[config.mk]
export PLATFORM = asap7
export DESIGN_NAME = ld_st_bank_ctrl_flat
export DESIGN_NICKNAME = d
export VERILOG_FILES = /design/src/rtl/ld_st_ctrl_pkg.sv /design/src/rtl/ld_st_bank_ctrl_if.sv /design/src/rtl/ld_st_rr_arbiter.sv /design/src/rtl/ld_st_bank_ctrl.sv /design/src/flat_wrapper.sv
export SDC_FILE = /design/constraint.sdc
export NUM_CORES = 1
export LEC_CHECK = 0
export BUFFER_PORTS_ARGS = -buffer_cell BUFx4_ASAP7_75t_R
export CAP_MARGIN = 0
export CORE_MARGIN = 2
export CORE_UTILIZATION = 40
export CORNER = BC
export DETAILED_ROUTE_END_ITERATION = 8
export MAX_ROUTING_LAYER = M5
export PLACE_DENSITY = 0.69
export SYNTH_ARGS = -nofsm -noshare
export SYNTH_HDL_FRONTEND = slang
export SYNTH_SLANG_ARGS = --single-unit
[constraint.sdc]
# times in ps, capacitances in fF
create_clock -name clk -period 140 [get_ports clk]
set_input_delay 7 -clock clk [delete_from_list [all_inputs] [get_ports clk]]
set_output_delay 7 -clock clk [all_outputs]
set_load 1 [all_outputs]
[src/rtl/ld_st_ctrl_pkg.sv]
// Shared definitions for the LD_ST register-bank controller: op encoding and FSM state type.
// Optional round-robin arbitration is selected with LD_ST_CTRL_RR_EN (see ld_st_rr_arbiter).
package ld_st_ctrl_pkg;

  typedef logic [1:0] op_t;

  localparam op_t OP_READ = 2'd0;
  localparam op_t OP_LOAD = 2'd1;
  localparam op_t OP_SET  = 2'd2;
  localparam op_t OP_CLR  = 2'd3;

  typedef enum logic [1:0] {
    StIdle  = 2'd0,
    StIssue = 2'd1,
    StAck   = 2'd2
  } state_e;

endpackage

[src/rtl/ld_st_bank_ctrl_if.sv]
// Requester and bank-side signal bundle for ld_st_bank_ctrl.
// master = requesters plus bank read-back; slave = the controller.
interface ld_st_bank_ctrl_if #(
  parameter int unsigned N  = 4,
  parameter int unsigned M  = 4,
  parameter int unsigned AW = 2
) ();
  import ld_st_ctrl_pkg::*;

  logic           req_a;
  logic           req_b;
  op_t            op_a;
  op_t            op_b;
  logic [AW-1:0]  addr_a;
  logic [AW-1:0]  addr_b;
  logic [N-1:0]   data_a;
  logic [N-1:0]   data_b;
  logic           ack_a;
  logic           ack_b;
  logic           err;
  logic [N-1:0]   rdata;
  logic [M-1:0]   reg_ld_st;
  logic [M-1:0]   reg_set;
  logic [M-1:0]   reg_clr;
  logic [N-1:0]   reg_din;
  logic [M*N-1:0] reg_dout;

  modport master (
    output req_a, req_b, op_a, op_b, addr_a, addr_b, data_a, data_b, reg_dout,
    input  ack_a, ack_b, err, rdata, reg_ld_st, reg_set, reg_clr, reg_din
  );

  modport slave (
    input  req_a, req_b, op_a, op_b, addr_a, addr_b, data_a, data_b, reg_dout,
    output ack_a, ack_b, err, rdata, reg_ld_st, reg_set, reg_clr, reg_din
  );

endinterface

[src/rtl/ld_st_rr_arbiter.sv]
// Two-input arbiter. With LD_ST_CTRL_RR_EN a one-bit pointer alternates tie winners;
// without it A has fixed priority and no state exists.
module ld_st_rr_arbiter (
`ifdef LD_ST_CTRL_RR_EN
  input  logic clk,
  input  logic clr,
  input  logic grant_en_i,
`endif
  input  logic req_a_i,
  input  logic req_b_i,
  output logic gnt_a_o,
  output logic gnt_b_o
);

`ifdef LD_ST_CTRL_RR_EN
  logic prefer_b_q, prefer_b_d;

  always_comb begin
    gnt_a_o    = req_a_i & (~req_b_i | ~prefer_b_q);
    gnt_b_o    = req_b_i & (~req_a_i | prefer_b_q);
    prefer_b_d = prefer_b_q;
    // After any grant, favour the side that was not just served.
    if (grant_en_i) begin
      prefer_b_d = gnt_a_o;
    end
  end

  always_ff @(posedge clk) begin
    if (clr) begin
      prefer_b_q <= 1'b0;
    end else begin
      prefer_b_q <= prefer_b_d;
    end
  end
`else
  always_comb begin
    gnt_a_o = req_a_i;
    gnt_b_o = req_b_i & ~req_a_i;
  end
`endif

endmodule

[src/rtl/ld_st_bank_ctrl.sv]
// Sequences READ/LOAD/SET/CLR requests from two requesters into one-hot bank strobes.
// Tie policy depends on LD_ST_CTRL_RR_EN (round-robin when defined, A-first otherwise).
module ld_st_bank_ctrl #(
  parameter int unsigned N  = 4,
  parameter int unsigned M  = 4,
  parameter int unsigned AW = 2
) (
  input  logic              clk,
  input  logic              clr,
  ld_st_bank_ctrl_if.slave  bus_io
);
  import ld_st_ctrl_pkg::*;

  localparam logic [AW:0] NumRegs = (AW + 1)'(M);

  state_e        state_q, state_d;
  op_t           op_q, op_d;
  logic [AW-1:0] addr_q, addr_d;
  logic [N-1:0]  data_q, data_d;
  logic          win_b_q, win_b_d;

  logic [M-1:0]  reg_ld_st_q, reg_ld_st_d;
  logic [M-1:0]  reg_set_q, reg_set_d;
  logic [M-1:0]  reg_clr_q, reg_clr_d;
  logic [N-1:0]  reg_din_q, reg_din_d;
  logic          ack_a_q, ack_a_d;
  logic          ack_b_q, ack_b_d;
  logic          err_q, err_d;
  logic [N-1:0]  rdata_q, rdata_d;

  logic          gnt_a, gnt_b;
  logic          addr_ok;
  logic [M-1:0]  addr_onehot;
  logic [N-1:0]  sel_dout;

  ld_st_rr_arbiter u_arb (
`ifdef LD_ST_CTRL_RR_EN
    .clk        (clk),
    .clr        (clr),
    .grant_en_i ((state_q == StIdle) && (bus_io.req_a || bus_io.req_b)),
`endif
    .req_a_i    (bus_io.req_a),
    .req_b_i    (bus_io.req_b),
    .gnt_a_o    (gnt_a),
    .gnt_b_o    (gnt_b)
  );

  assign addr_ok = {1'b0, addr_q} < NumRegs;

  always_comb begin
    addr_onehot = '0;
    sel_dout    = '0;
    for (int i = 0; i < int'(M); i++) begin
      if (addr_q == AW'(i)) begin
        addr_onehot[i] = 1'b1;
        sel_dout       = bus_io.reg_dout[i*N +: N];
      end
    end
  end

  always_comb begin
    state_d     = state_q;
    op_d        = op_q;
    addr_d      = addr_q;
    data_d      = data_q;
    win_b_d     = win_b_q;
    reg_ld_st_d = '0;
    reg_set_d   = '0;
    reg_clr_d   = '0;
    reg_din_d   = reg_din_q;
    ack_a_d     = 1'b0;
    ack_b_d     = 1'b0;
    err_d       = 1'b0;
    rdata_d     = '0;

    unique case (state_q)
      StIdle: begin
        if (gnt_a || gnt_b) begin
          state_d = StIssue;
          win_b_d = gnt_b;
          op_d    = gnt_b ? bus_io.op_b   : bus_io.op_a;
          addr_d  = gnt_b ? bus_io.addr_b : bus_io.addr_a;
          data_d  = gnt_b ? bus_io.data_b : bus_io.data_a;
        end
      end
      StIssue: begin
        state_d   = StAck;
        reg_din_d = data_q;
        if (addr_ok) begin
          case (op_q)
            OP_LOAD: reg_ld_st_d = addr_onehot;
            OP_SET:  reg_set_d   = addr_onehot;
            OP_CLR:  reg_clr_d   = addr_onehot;
            default: ;
          endcase
        end
      end
      StAck: begin
        state_d = StIdle;
        ack_a_d = ~win_b_q;
        ack_b_d = win_b_q;
        err_d   = ~addr_ok;
        // Bank is stable here: the only write this op could cause is absent for READ.
        if (addr_ok && (op_q == OP_READ)) begin
          rdata_d = sel_dout;
        end
      end
      default: state_d = StIdle;
    endcase
  end

  always_ff @(posedge clk) begin
    if (clr) begin
      state_q     <= StIdle;
      op_q        <= OP_READ;
      addr_q      <= '0;
      data_q      <= '0;
      win_b_q     <= 1'b0;
      reg_ld_st_q <= '0;
      reg_set_q   <= '0;
      reg_clr_q   <= '0;
      reg_din_q   <= '0;
      ack_a_q     <= 1'b0;
      ack_b_q     <= 1'b0;
      err_q       <= 1'b0;
      rdata_q     <= '0;
    end else begin
      state_q     <= state_d;
      op_q        <= op_d;
      addr_q      <= addr_d;
      data_q      <= data_d;
      win_b_q     <= win_b_d;
      reg_ld_st_q <= reg_ld_st_d;
      reg_set_q   <= reg_set_d;
      reg_clr_q   <= reg_clr_d;
      reg_din_q   <= reg_din_d;
      ack_a_q     <= ack_a_d;
      ack_b_q     <= ack_b_d;
      err_q       <= err_d;
      rdata_q     <= rdata_d;
    end
  end

  assign bus_io.reg_ld_st = reg_ld_st_q;
  assign bus_io.reg_set   = reg_set_q;
  assign bus_io.reg_clr   = reg_clr_q;
  assign bus_io.reg_din   = reg_din_q;
  assign bus_io.ack_a     = ack_a_q;
  assign bus_io.ack_b     = ack_b_q;
  assign bus_io.err       = err_q;
  assign bus_io.rdata     = rdata_q;

endmodule
[src/flat_wrapper.sv]
// flat-port wrapper written by rule: the top's interface ports become plain ports
module ld_st_bank_ctrl_flat import ld_st_ctrl_pkg::*;
#(
  parameter int unsigned N  = 4,
  parameter int unsigned M  = 4,
  parameter int unsigned AW = 2
)
  (clk, clr, bus_io_req_a, bus_io_req_b, bus_io_op_a, bus_io_op_b, bus_io_addr_a, bus_io_addr_b, bus_io_data_a, bus_io_data_b, bus_io_reg_dout, bus_io_ack_a, bus_io_ack_b, bus_io_err, bus_io_rdata, bus_io_reg_ld_st, bus_io_reg_set, bus_io_reg_clr, bus_io_reg_din);
  ld_st_bank_ctrl_if #(.N(N), .M(M), .AW(AW)) bus_io_i ();
  input  logic clk;
  input  logic clr;
  input wire logic [$bits(bus_io_i.req_a)-1:0] bus_io_req_a;
  input wire logic [$bits(bus_io_i.req_b)-1:0] bus_io_req_b;
  input wire logic [$bits(bus_io_i.op_a)-1:0] bus_io_op_a;
  input wire logic [$bits(bus_io_i.op_b)-1:0] bus_io_op_b;
  input wire logic [$bits(bus_io_i.addr_a)-1:0] bus_io_addr_a;
  input wire logic [$bits(bus_io_i.addr_b)-1:0] bus_io_addr_b;
  input wire logic [$bits(bus_io_i.data_a)-1:0] bus_io_data_a;
  input wire logic [$bits(bus_io_i.data_b)-1:0] bus_io_data_b;
  input wire logic [$bits(bus_io_i.reg_dout)-1:0] bus_io_reg_dout;
  output wire logic [$bits(bus_io_i.ack_a)-1:0] bus_io_ack_a;
  output wire logic [$bits(bus_io_i.ack_b)-1:0] bus_io_ack_b;
  output wire logic [$bits(bus_io_i.err)-1:0] bus_io_err;
  output wire logic [$bits(bus_io_i.rdata)-1:0] bus_io_rdata;
  output wire logic [$bits(bus_io_i.reg_ld_st)-1:0] bus_io_reg_ld_st;
  output wire logic [$bits(bus_io_i.reg_set)-1:0] bus_io_reg_set;
  output wire logic [$bits(bus_io_i.reg_clr)-1:0] bus_io_reg_clr;
  output wire logic [$bits(bus_io_i.reg_din)-1:0] bus_io_reg_din;
  assign bus_io_i.req_a = bus_io_req_a;
  assign bus_io_i.req_b = bus_io_req_b;
  assign bus_io_i.op_a = bus_io_op_a;
  assign bus_io_i.op_b = bus_io_op_b;
  assign bus_io_i.addr_a = bus_io_addr_a;
  assign bus_io_i.addr_b = bus_io_addr_b;
  assign bus_io_i.data_a = bus_io_data_a;
  assign bus_io_i.data_b = bus_io_data_b;
  assign bus_io_i.reg_dout = bus_io_reg_dout;
  assign bus_io_ack_a = bus_io_i.ack_a;
  assign bus_io_ack_b = bus_io_i.ack_b;
  assign bus_io_err = bus_io_i.err;
  assign bus_io_rdata = bus_io_i.rdata;
  assign bus_io_reg_ld_st = bus_io_i.reg_ld_st;
  assign bus_io_reg_set = bus_io_i.reg_set;
  assign bus_io_reg_clr = bus_io_i.reg_clr;
  assign bus_io_reg_din = bus_io_i.reg_din;
  ld_st_bank_ctrl #(.N(N), .M(M), .AW(AW)) u_core (.clk(clk), .clr(clr), .bus_io(bus_io_i));
endmodule
==> results.sh, run 1 <==
export IMPL_clockBufferDepth=2
export IMPL_rsz0062_at_grt="true"
export IMPL_hold_path_class="input port to flop"
export IMPL_outcome="complete, no violations"
export IMPL_first_pass_iters=2
export IMPL_die_w_um=11.4
export IMPL_die_h_um=11.4
export IMPL_required_ps=165
export IMPL_p_leak_uw=0.0187
export IMPL_path_max_fanout=5
export IMPL_wl_per_cell_um=1.52
export IMPL_diodes=0
export IMPL_ios=59
export IMPL_drc=0
export IMPL_yosys_warnings=1
export IMPL_hold_violations=0
export IMPL_start_util_pct=42.7
export IMPL_wl_m3_um=188
export IMPL_grt_pass1_wl_um=722
export IMPL_gp_congestion=0.542
export IMPL_synth_ff_type="DFFHQNx1"
export IMPL_core_um2=51.6
export IMPL_syn_nets=207
export IMPL_hold_ws_ps=1.54
export IMPL_wirelength_um=461
export IMPL_synth_compound_area_share_pct=23.7
export IMPL_max_cap_viol_count=0
export IMPL_clk_latency_ps=37
export IMPL_cts_tree="built"
export IMPL_h_tree_depth=2
export IMPL_routed_top_layer="M5"
export IMPL_critPathArrivalTime_ps=164
export IMPL_synth_distinct_cells=21
export IMPL_rows=26
export IMPL_via_per_inst=5.45
export IMPL_yosysTopAreaCell="DFFHQNx1"
export IMPL_period_share_pct=99.0
export IMPL_async_flop_share_pct=0
export IMPL_final_cells=303
export IMPL_drt_iter0_drc=16
export IMPL_critPathKind="flop to flop"
export IMPL_synth_fa_ha_area_share_pct=0
export IMPL_min_path_cells=4
export IMPL_clock_tree_root_cell="BUFx2"
export IMPL_synthXorXnorAreaFrac_pct=0
export IMPL_power_density_nw_per_um2=26700
export IMPL_final_layout_size_suffix_gt1_share_pct=45.8
export IMPL_period_minus_slack_ps=139
export IMPL_synthTopCellsByCount="INVx1, DFFHQNx1, NAND2x1, OA211x2, AOI211x1"
export IMPL_syn_avg_cell_area_um2=0.129
export IMPL_track_usage_pct=5.53
export IMPL_post_place_cells=280
export IMPL_fmax_mhz=7210
export IMPL_dp_hpwl_um=373
export IMPL_grt_max_degree=17
export IMPL_synthSimpleGateAreaFrac_pct=20.9
export IMPL_dr_wl_m4_um=49
export IMPL_finalMaxSlewViolations=0
export IMPL_synth_area_um2=22.0
export IMPL_numCtsBuffers=5
export IMPL_finalClockSkew_ps=2.96
export IMPL_clk_pin_slew_ps=22
export IMPL_rrSetupSlack_ps=1
export IMPL_tightest_slew_ps=60.5
export IMPL_numPortBuffers=57
export IMPL_synthMostInstantiatedCell="INVx1"
export IMPL_grt_pass1_vias=1552
export IMPL_synth_top_area_share_pct=43.7
export IMPL_detail_route_antenna_nets=0
export IMPL_vias=1651
export IMPL_clock_sinks=33
export IMPL_synth_area_top_cells="DFFHQNx1, NAND2x1, AOI211x1"
export IMPL_dieArea_um2=130
export IMPL_synth_comb_area_leader="compound AO/OA/AOI/OAI gates"
export IMPL_relSlewSlack_pct=81.1
export IMPL_setup_viol=0
export IMPL_synth_seq_cells=33
export IMPL_ir_worst_vdd_mv=5.74
export IMPL_m2_length_um=177
export IMPL_overflow=0
export IMPL_reg2reg_depth=3
export IMPL_synthCells=171
export IMPL_crit_path_end_kind="flop"
export IMPL_ys_seq_area_share_pct=43.7
export IMPL_syn_to_final_growth_pct=42.7
export IMPL_cp_start_kind="flop"
export IMPL_layout_nets=286
-- registers in the layout, indices dropped and copies added (netlist names), 2 cells and up --
| register | count |
|---|---|
| u_core.bus_io.reg_ld_st | 4 |
| u_core.bus_io.reg_set | 4 |
| u_core.bus_io.rdata | 4 |
| u_core.bus_io.reg_din | 4 |
| u_core.addr_q | 2 |
| u_core.op_q | 2 |
| u_core.data_q | 4 |
| u_core.state_q | 2 |
| u_core.bus_io.reg_clr | 4 |
-- path summary, 6_finish.rpt --
kind	startpoint	endpoint
worst min-delay path	bus_io_data_a[3]	u_core.data_q[3]
worst max register to register	u_core.state_q[1]	u_core.bus_io.rdata[1]
worst min register to register	u_core.data_q[0]	u_core.data_q[0]
worst max-delay path	u_core.state_q[1]	u_core.bus_io.rdata[1]
-- critical path, stage by stage (launching register included) --
cell and delay (ps):
DFFHQNx1 48, BUFx3 21, OR5x1 44, AOI211x1 14
-- area by class of cell --
cell class | instances | area, µm²
clock buffer | 8 | 0.831
fill | 258 | 20.1
inverter | 38 | 1.69
multi-input combinational | 91 | 9.94
sequential | 33 | 9.62
tap | 52 | 1.52
tie | 1 | 0.0437
timing repair buffer | 80 | 7.76
-- cell usage in the layout, fill, tap and decap left out, types with 2 or more instances in the layout --
master     n
AND2x2     6
AND3x1     5
AO21x1     4
AOI211x1  12
AOI21x1    4
BUFx2     18
BUFx3      8
BUFx4     57
BUFx4f     2
BUFx6f     2
DFFHQNx1  33
INVx1     36
INVx2      2
NAND2x1   25
NOR2x1     8
OA211x2   18
OR5x1      3
-- where the power goes --
group	internal [µW]	switching, µW
logic	109	87.1
clock network	130	119
registers	379	14.3
total	619	221
-- logic make-up after synthesis --
kind of cell / Yosys count
AOI/OAI and AO/OA: 39
buffers and inverters: 47
DFF: 33
other: 1
and+or+nand+nor: 51
-- per-layer routing --
layer  vias up  track usage [%]
M5           0             2.97
M2         808             8.27
M7           -                -
M3          97             7.41
M6           0                -
M1         715                -
M4          31             2.45
-- repair_timing --
item / in CTS / in global routing
pin swaps: 8 / 10
endpoints found under the setup margin: 14 / 20
hold buffers: 10 / 3
gates cloned: 0 / 1
gates resized for setup: 1 / 0
endpoints found under the hold margin: 13 / 2
setup buffers: 0 / 1
-- stage by stage --
stage / total power (µW) / setup WS, ps / instance area, µm² / TNS, ps / util [%]
4_1_cts: 837 / -2.68 / 31.0 / -13.1 / 60.1
6_report: 839 / 1.39 / 31.4 / 0 / 60.9
2_1_floorplan: 529 / 3.24 / 22.0 / 0 / -
3_3_place_gp: 593 / 0.617 / 29.4 / 0 / 57.0
3_5_place_dp: 593 / -1.41 / 29.4 / -8.06 / 57.0
5_1_grt: 863 / -4.46 / 31.4 / -20.5 / 60.9
Power figures use the tool's default switching activity.
==> inputs of run 2 (changes only) <==
--- a/config.mk
+++ b/config.mk
@@ -12,7 +12,8 @@
 export CORNER = BC
 export DETAILED_ROUTE_END_ITERATION = 8
 export MAX_ROUTING_LAYER = M5
-export PLACE_DENSITY = 0.69
+export PLACE_DENSITY = 0.67
+export RECOVER_POWER = 25
 export SYNTH_ARGS = -nofsm -noshare
 export SYNTH_HDL_FRONTEND = slang
 export SYNTH_SLANG_ARGS = --single-unit
==> constraint.sdc (replaced) <==
# times in ps, capacitances in fF
create_clock -name clk -period 145 [get_ports clk]
set_input_delay 7.25 -clock clk [delete_from_list [all_inputs] [get_ports clk]]
set_output_delay 7.25 -clock clk [all_outputs]
set_load 1 [all_outputs]
==> run 2 against run 1 <==
  * Sequential power fell by 4%
  * Total power fell by 5.0%
  * Register-to-register slack better by 6 ps
  * Worst setup slack better by 5.9 ps
  * First-iteration DRC count up 69%
  * Cell area shrank 2.2%
  * Combinational power is 8% lower
  * Clock power fell by 6%
  * Highest routed layer unchanged
==> results.sh, run 2 (synthesized netlist as in run 1, its figures left out) <==
export IMPL_setup_ws_ps=7.29
export IMPL_required_ps=171
export IMPL_cts_setup_buffers=0
export IMPL_dieArea_um2=130
export IMPL_setup_viol=0
export IMPL_cp_slowest_stage_delay_ps=45
export IMPL_die_h_um=11.4
export IMPL_detail_route_antenna_nets=0
export IMPL_gp_congestion=0.534
export IMPL_overflow=0
export IMPL_clk_latency_ps=37
export IMPL_numCtsBuffers=5
export IMPL_crit_path_end_kind="flop"
export IMPL_pre_cts_ws_ps=9.48
export IMPL_grt_pass1_wl_um=752
export IMPL_clockBufferDepth=2
export IMPL_drc=0
export IMPL_power_density_nw_per_um2=25900
export IMPL_start_util_pct=42.7
export IMPL_period_minus_slack_ps=138
export IMPL_cp_depth=3
export IMPL_final_common_cell="BUFx4"
export IMPL_numPortBuffers=57
export IMPL_critPathKind="flop to flop"
export IMPL_grt_pass1_vias=1611
export IMPL_reg2reg_to="u_core.op_q[0]"
export IMPL_die_w_um=11.4
export IMPL_min_path_cells=4
export IMPL_cpMostUsedCell="OA211x2"
export IMPL_p_leak_uw=0.0181
export IMPL_vias=1624
export IMPL_min_to="u_core.bus_io.rdata[0]"
export IMPL_cp_top_family="compound AO/OA/AOI/OAI gates"
export IMPL_wl_per_cell_um=1.55
export IMPL_rrSetupSlack_ps=7
export IMPL_grt_max_degree=18
export IMPL_h_tree_depth=2
export IMPL_outcome="complete, no violations"
export IMPL_finalClockSkew_ps=3.48
export IMPL_finalMaxSlewViolations=0
export IMPL_core_um2=51.6
export IMPL_crit_path_top_delay_cell="DFFHQNx1"
export IMPL_rows=26
export IMPL_rsz0062_at_grt="false"
export IMPL_relSlewSlack_pct=81.8
export IMPL_track_usage_pct=5.71
export IMPL_ir_worst_vdd_mv=6.89
export IMPL_reg2reg_depth=3
export IMPL_path_buf_inv=0
export IMPL_first_pass_iters=2
export IMPL_drt_iter0_drc=27
export IMPL_layout_nets=278
export IMPL_tightest_slew_ps=58.2
export IMPL_cts_tree="built"
export IMPL_path_max_fanout=9
export IMPL_diodes=0
export IMPL_timing_rr_start="u_core.state_q[0]"
export IMPL_hold_path_class="input port to flop"
export IMPL_fin_setup_tns_ps=0
export IMPL_clock_sinks=33
export IMPL_clock_tree_root_cell="BUFx2"
export IMPL_final_cell_mix="BUFx4, INVx1, DFFHQNx1, NAND2x1, OA211x2"
export IMPL_period_share_pct=95.0
export IMPL_fmax_mhz=7260
export IMPL_dp_hpwl_um=397
export IMPL_final_layout_size_suffix_gt1_share_pct=43.2
export IMPL_hold_violations=0
export IMPL_min_from="bus_io_reg_dout[8]"
export IMPL_final_cells=295
export IMPL_hold_ws_ps=2.07
export IMPL_via_per_inst=5.51
export IMPL_cp_start_kind="flop"
export IMPL_wirelength_um=456
export IMPL_clk_pin_slew_ps=23
export IMPL_max_cap_viol_count=0
export IMPL_ios=59
export IMPL_critPathArrivalTime_ps=164
export IMPL_syn_to_final_growth_pct=39.6
export IMPL_cp_cell_sequence="OA211x2, OA211x2, AOI211x1"
export IMPL_post_place_cells=280
-- run 2: timing repair --
item | in CTS | in global routing
hold buffers | 5 | 2
endpoints found under the setup margin | 0 | 0
endpoints found under the hold margin | 5 | 2
resized for setup | 0 | 0
-- run 2: where the power goes --
part	switching [µW]	internal [µW]	leakage, µW
Sequential	13.3	366	0.00539
Clock	111	126	0.000620
Combinational	81.8	99.4	0.0121
Total	206	591	0.0181
-- run 2: worst max-delay path by stage --
| stage | from | endpoint | slack, ps |
|---|---|---|---|
| floorplan | u_core.state_q[0] | u_core.bus_io.reg_ld_st[2] | 4 |
| global placement | u_core.state_q[0] | u_core.op_q[0] | 12 |
| detailed placement | u_core.state_q[1] | u_core.bus_io.reg_set[3] | 9 |
| CTS | u_core.state_q[1] | u_core.op_q[1] | 7 |
| global route | u_core.state_q[1] | u_core.bus_io.reg_clr[0] | 2 |
| finish | u_core.state_q[0] | u_core.op_q[0] | 7 |
-- run 2: worst register-to-register path, stage delays in order (launching register included) --
cell	delay, ps
DFFHQNx1	45
OA211x2	38
OA211x2	33
AOI211x1	11
-- run 2: per-stage QoR --
| step | instance area, µm² | power (µW) | util, % |
|---|---|---|---|
| final | 30.7 | 797 | 59.6 |
| after global routing | 30.7 | 822 | 59.6 |
| after CTS | 30.6 | 800 | 59.3 |
| after detailed placement | 29.4 | 571 | 57.0 |
| after global placement | 29.4 | 570 | 57.0 |
| after floorplan | 22.0 | 510 | - |
-- run 2: cell type report --
type,count,area [µm²]
flip-flops and latches,33,9.62
clock buffers,8,0.831
fillers,270,20.8
well taps,52,1.52
tie cells,1,0.0437
repair buffers,73,7.22
multi-input cells,90,9.83
inverters,38,1.66
-- run 2: layer usage --
| metal | share of wire (%) | wire [µm] | vias up | track usage, % |
|---|---|---|---|---|
| M1 | - | - | 696 | - |
| M2 | 35 | 159 | 800 | 7.86 |
| M3 | 44 | 201 | 89 | 8.21 |
| M4 | 11 | 50 | 39 | 2.66 |
| M5 | 9.9 | 45 | 0 | 3.00 |
| M6 | 0 | 0 | 0 | - |
| M7 | 0 | 0 | - | - |
==> inputs of run 3 (changes only) <==
--- a/config.mk
+++ b/config.mk
@@ -10,6 +10,7 @@
 export CORE_MARGIN = 2
 export CORE_UTILIZATION = 40
 export CORNER = BC
+export CTS_BUF_LIST = BUFx8_ASAP7_75t_R
 export DETAILED_ROUTE_END_ITERATION = 8
 export MAX_ROUTING_LAYER = M5
 export PLACE_DENSITY = 0.67
==> run 3 against run 2 <==
  * Clock-buffer cell count down 1
  * Utilization up 0.45 points
  * Total power rose by 13%
  * Clock skew shrank 1.7 ps
  * Combinational power about the same
  * Fmax grew 0.86%
  * Largest power group unchanged
==> results.sh, run 3 (synthesized netlist as in run 1, its figures left out) <==
export IMPL_period_minus_slack_ps=137
export IMPL_relSlewSlack_pct=81.8
export IMPL_numCtsBuffers=5
export IMPL_clk_latency_ps=35
export IMPL_design_area_um2=31.0
export IMPL_cts_tree="built"
export IMPL_via_per_inst=5.50
export IMPL_dieArea_um2=130
export IMPL_critPathKind="flop to flop"
export IMPL_clockBufferDepth=2
export IMPL_track_usage_pct=5.72
export IMPL_path_max_fanout=4
export IMPL_dp_hpwl_um=397
export IMPL_timing_rr_start="u_core.state_q[1]"
export IMPL_cts_resized_gates=0
export IMPL_hold_violations=0
export IMPL_p_leak_uw=0.0184
export IMPL_crit_path_top_delay_cell="OR5x1"
export IMPL_final_common_cell="BUFx4"
export IMPL_max_cap_viol_count=0
export IMPL_final_cell_mix="BUFx4, INVx1, DFFHQNx1, NAND2x1, OA211x2"
export IMPL_wirelength_um=454
export IMPL_fmax_mhz=7320
export IMPL_core_um2=51.6
export IMPL_startpoint="u_core.state_q[1]"
export IMPL_ios=59
export IMPL_start_util_pct=42.7
export IMPL_min_path_cells=3
export IMPL_critPathArrivalTime_ps=161
export IMPL_finalClockSkew_ps=1.74
export IMPL_setup_ws_ps=8.46
export IMPL_grt_pass1_vias=1613
export IMPL_rsz0062_at_grt="false"
export IMPL_layout_nets=275
export IMPL_tightest_slew_ps=58.2
export IMPL_internal_power_uw=687
export IMPL_min_from="bus_io_req_b"
export IMPL_drc=0
export IMPL_rows=26
export IMPL_fin_setup_tns_ps=0
export IMPL_cp_slowest_stage_delay_ps=44
export IMPL_comb_power_share_pct=20.0
export IMPL_first_pass_iters=2
export IMPL_setup_viol=0
export IMPL_grt_pass1_wl_um=754
export IMPL_period_share_pct=94.2
export IMPL_drt_iter0_drc=29
export IMPL_seqPwrFrac_pct=42.6
export IMPL_h_tree_depth=2
export IMPL_cp_cell_sequence="BUFx2, INVx1, OR5x1, NOR2x1"
export IMPL_die_w_um=11.4
export IMPL_required_ps=169
export IMPL_outcome="complete, no violations"
export IMPL_cp_start_kind="flop"
export IMPL_finalMaxSlewViolations=0
export IMPL_detail_route_antenna_nets=0
export IMPL_pwr_share_clk_pct=37.3
export IMPL_switching_share_pct=23.5
export IMPL_final_layout_size_suffix_gt1_share_pct=42.5
export IMPL_reg2reg_depth=4
export IMPL_cts_setup_buffers=0
export IMPL_grt_max_degree=18
export IMPL_holdBufCountCts=4
export IMPL_power_switching_uw=211
export IMPL_hold_path_class="input port to flop"
export IMPL_final_util_pct=60.0
export IMPL_clk_pin_slew_ps=11
export IMPL_fin_total_pwr_uw=899
export IMPL_pre_cts_ws_ps=9.48
export IMPL_wl_per_cell_um=1.55
export IMPL_crit_path_end_kind="flop"
export IMPL_ir_worst_vdd_mv=8.89
export IMPL_clock_sinks=33
export IMPL_gp_congestion=0.534
export IMPL_die_h_um=11.4
export IMPL_numPortBuffers=57
export IMPL_placed_area_um2=29.4
export IMPL_overflow=0
export IMPL_vias=1607
export IMPL_power_density_nw_per_um2=29000
export IMPL_clock_tree_root_cell="BUFx8"
export IMPL_syn_to_final_growth_pct=40.7
export IMPL_diodes=0
run 3: cell types whose count changed in the layout (fill, tap and decap cells not counted):
cell    delta
BUFx2      -8
BUFx8      +7
BUFx4f     -2
BUFx12     -1
INVx2      +1
run 3: area by class of cell:
class                      count  area [µm²]
clock buffer                   7        1.22
inverter                      38        1.66
multi-input combinational     90        9.83
timing repair buffer          70        7.00
tap                           52        1.52
clock inverter                 1      0.0583
sequential                    33        9.62
fill                         259        20.6
tie                            1      0.0437
run 3: power by group through the flow:
| stage | Combinational, µW | Clock, µW | Sequential, µW |
|---|---|---|---|
| floorplan | 121 | 0 | 389 |
| global placement | 177 | 0 | 393 |
| detailed placement | 178 | 0 | 393 |
| CTS | 181 | 338 | 384 |
| global route | 188 | 351 | 384 |
| finish | 180 | 336 | 383 |
run 3: worst paths after layout:
| path | endpoint | slack (ps) |
|---|---|---|
| worst max-delay path | u_core.bus_io.reg_clr[0] | 8 |
| worst min-delay path | u_core.win_b_q | 2 |
| worst max register to register | u_core.bus_io.reg_clr[0] | 8 |
| worst min register to register | u_core.data_q[3] | 41 |
run 3: through the flow:
stage                     std cells  hold slack, ps
after floorplan                 171            16.5
after global placement          280            34.8
after detailed placement        280            35.1
after CTS                       292            1.39
after global routing            292            2.54
final                           292            1.65
run 3: critical path: cells and delay by family (launching register included):
| family | cells | cell delay [ps] |
|---|---|---|
| and+or+nand+nor | 2 | 56 |
| DFF | 1 | 41 |
| buffers and inverters | 2 | 29 |
run 3: metal layers:
layer	part of all wire [%]	routed length, µm	track usage (%)
M2	35	157	7.78
M3	45	203	8.26
M4	11	51	2.78
M5	9.3	42	2.94
M6	0	0	-
M7	0	0	-
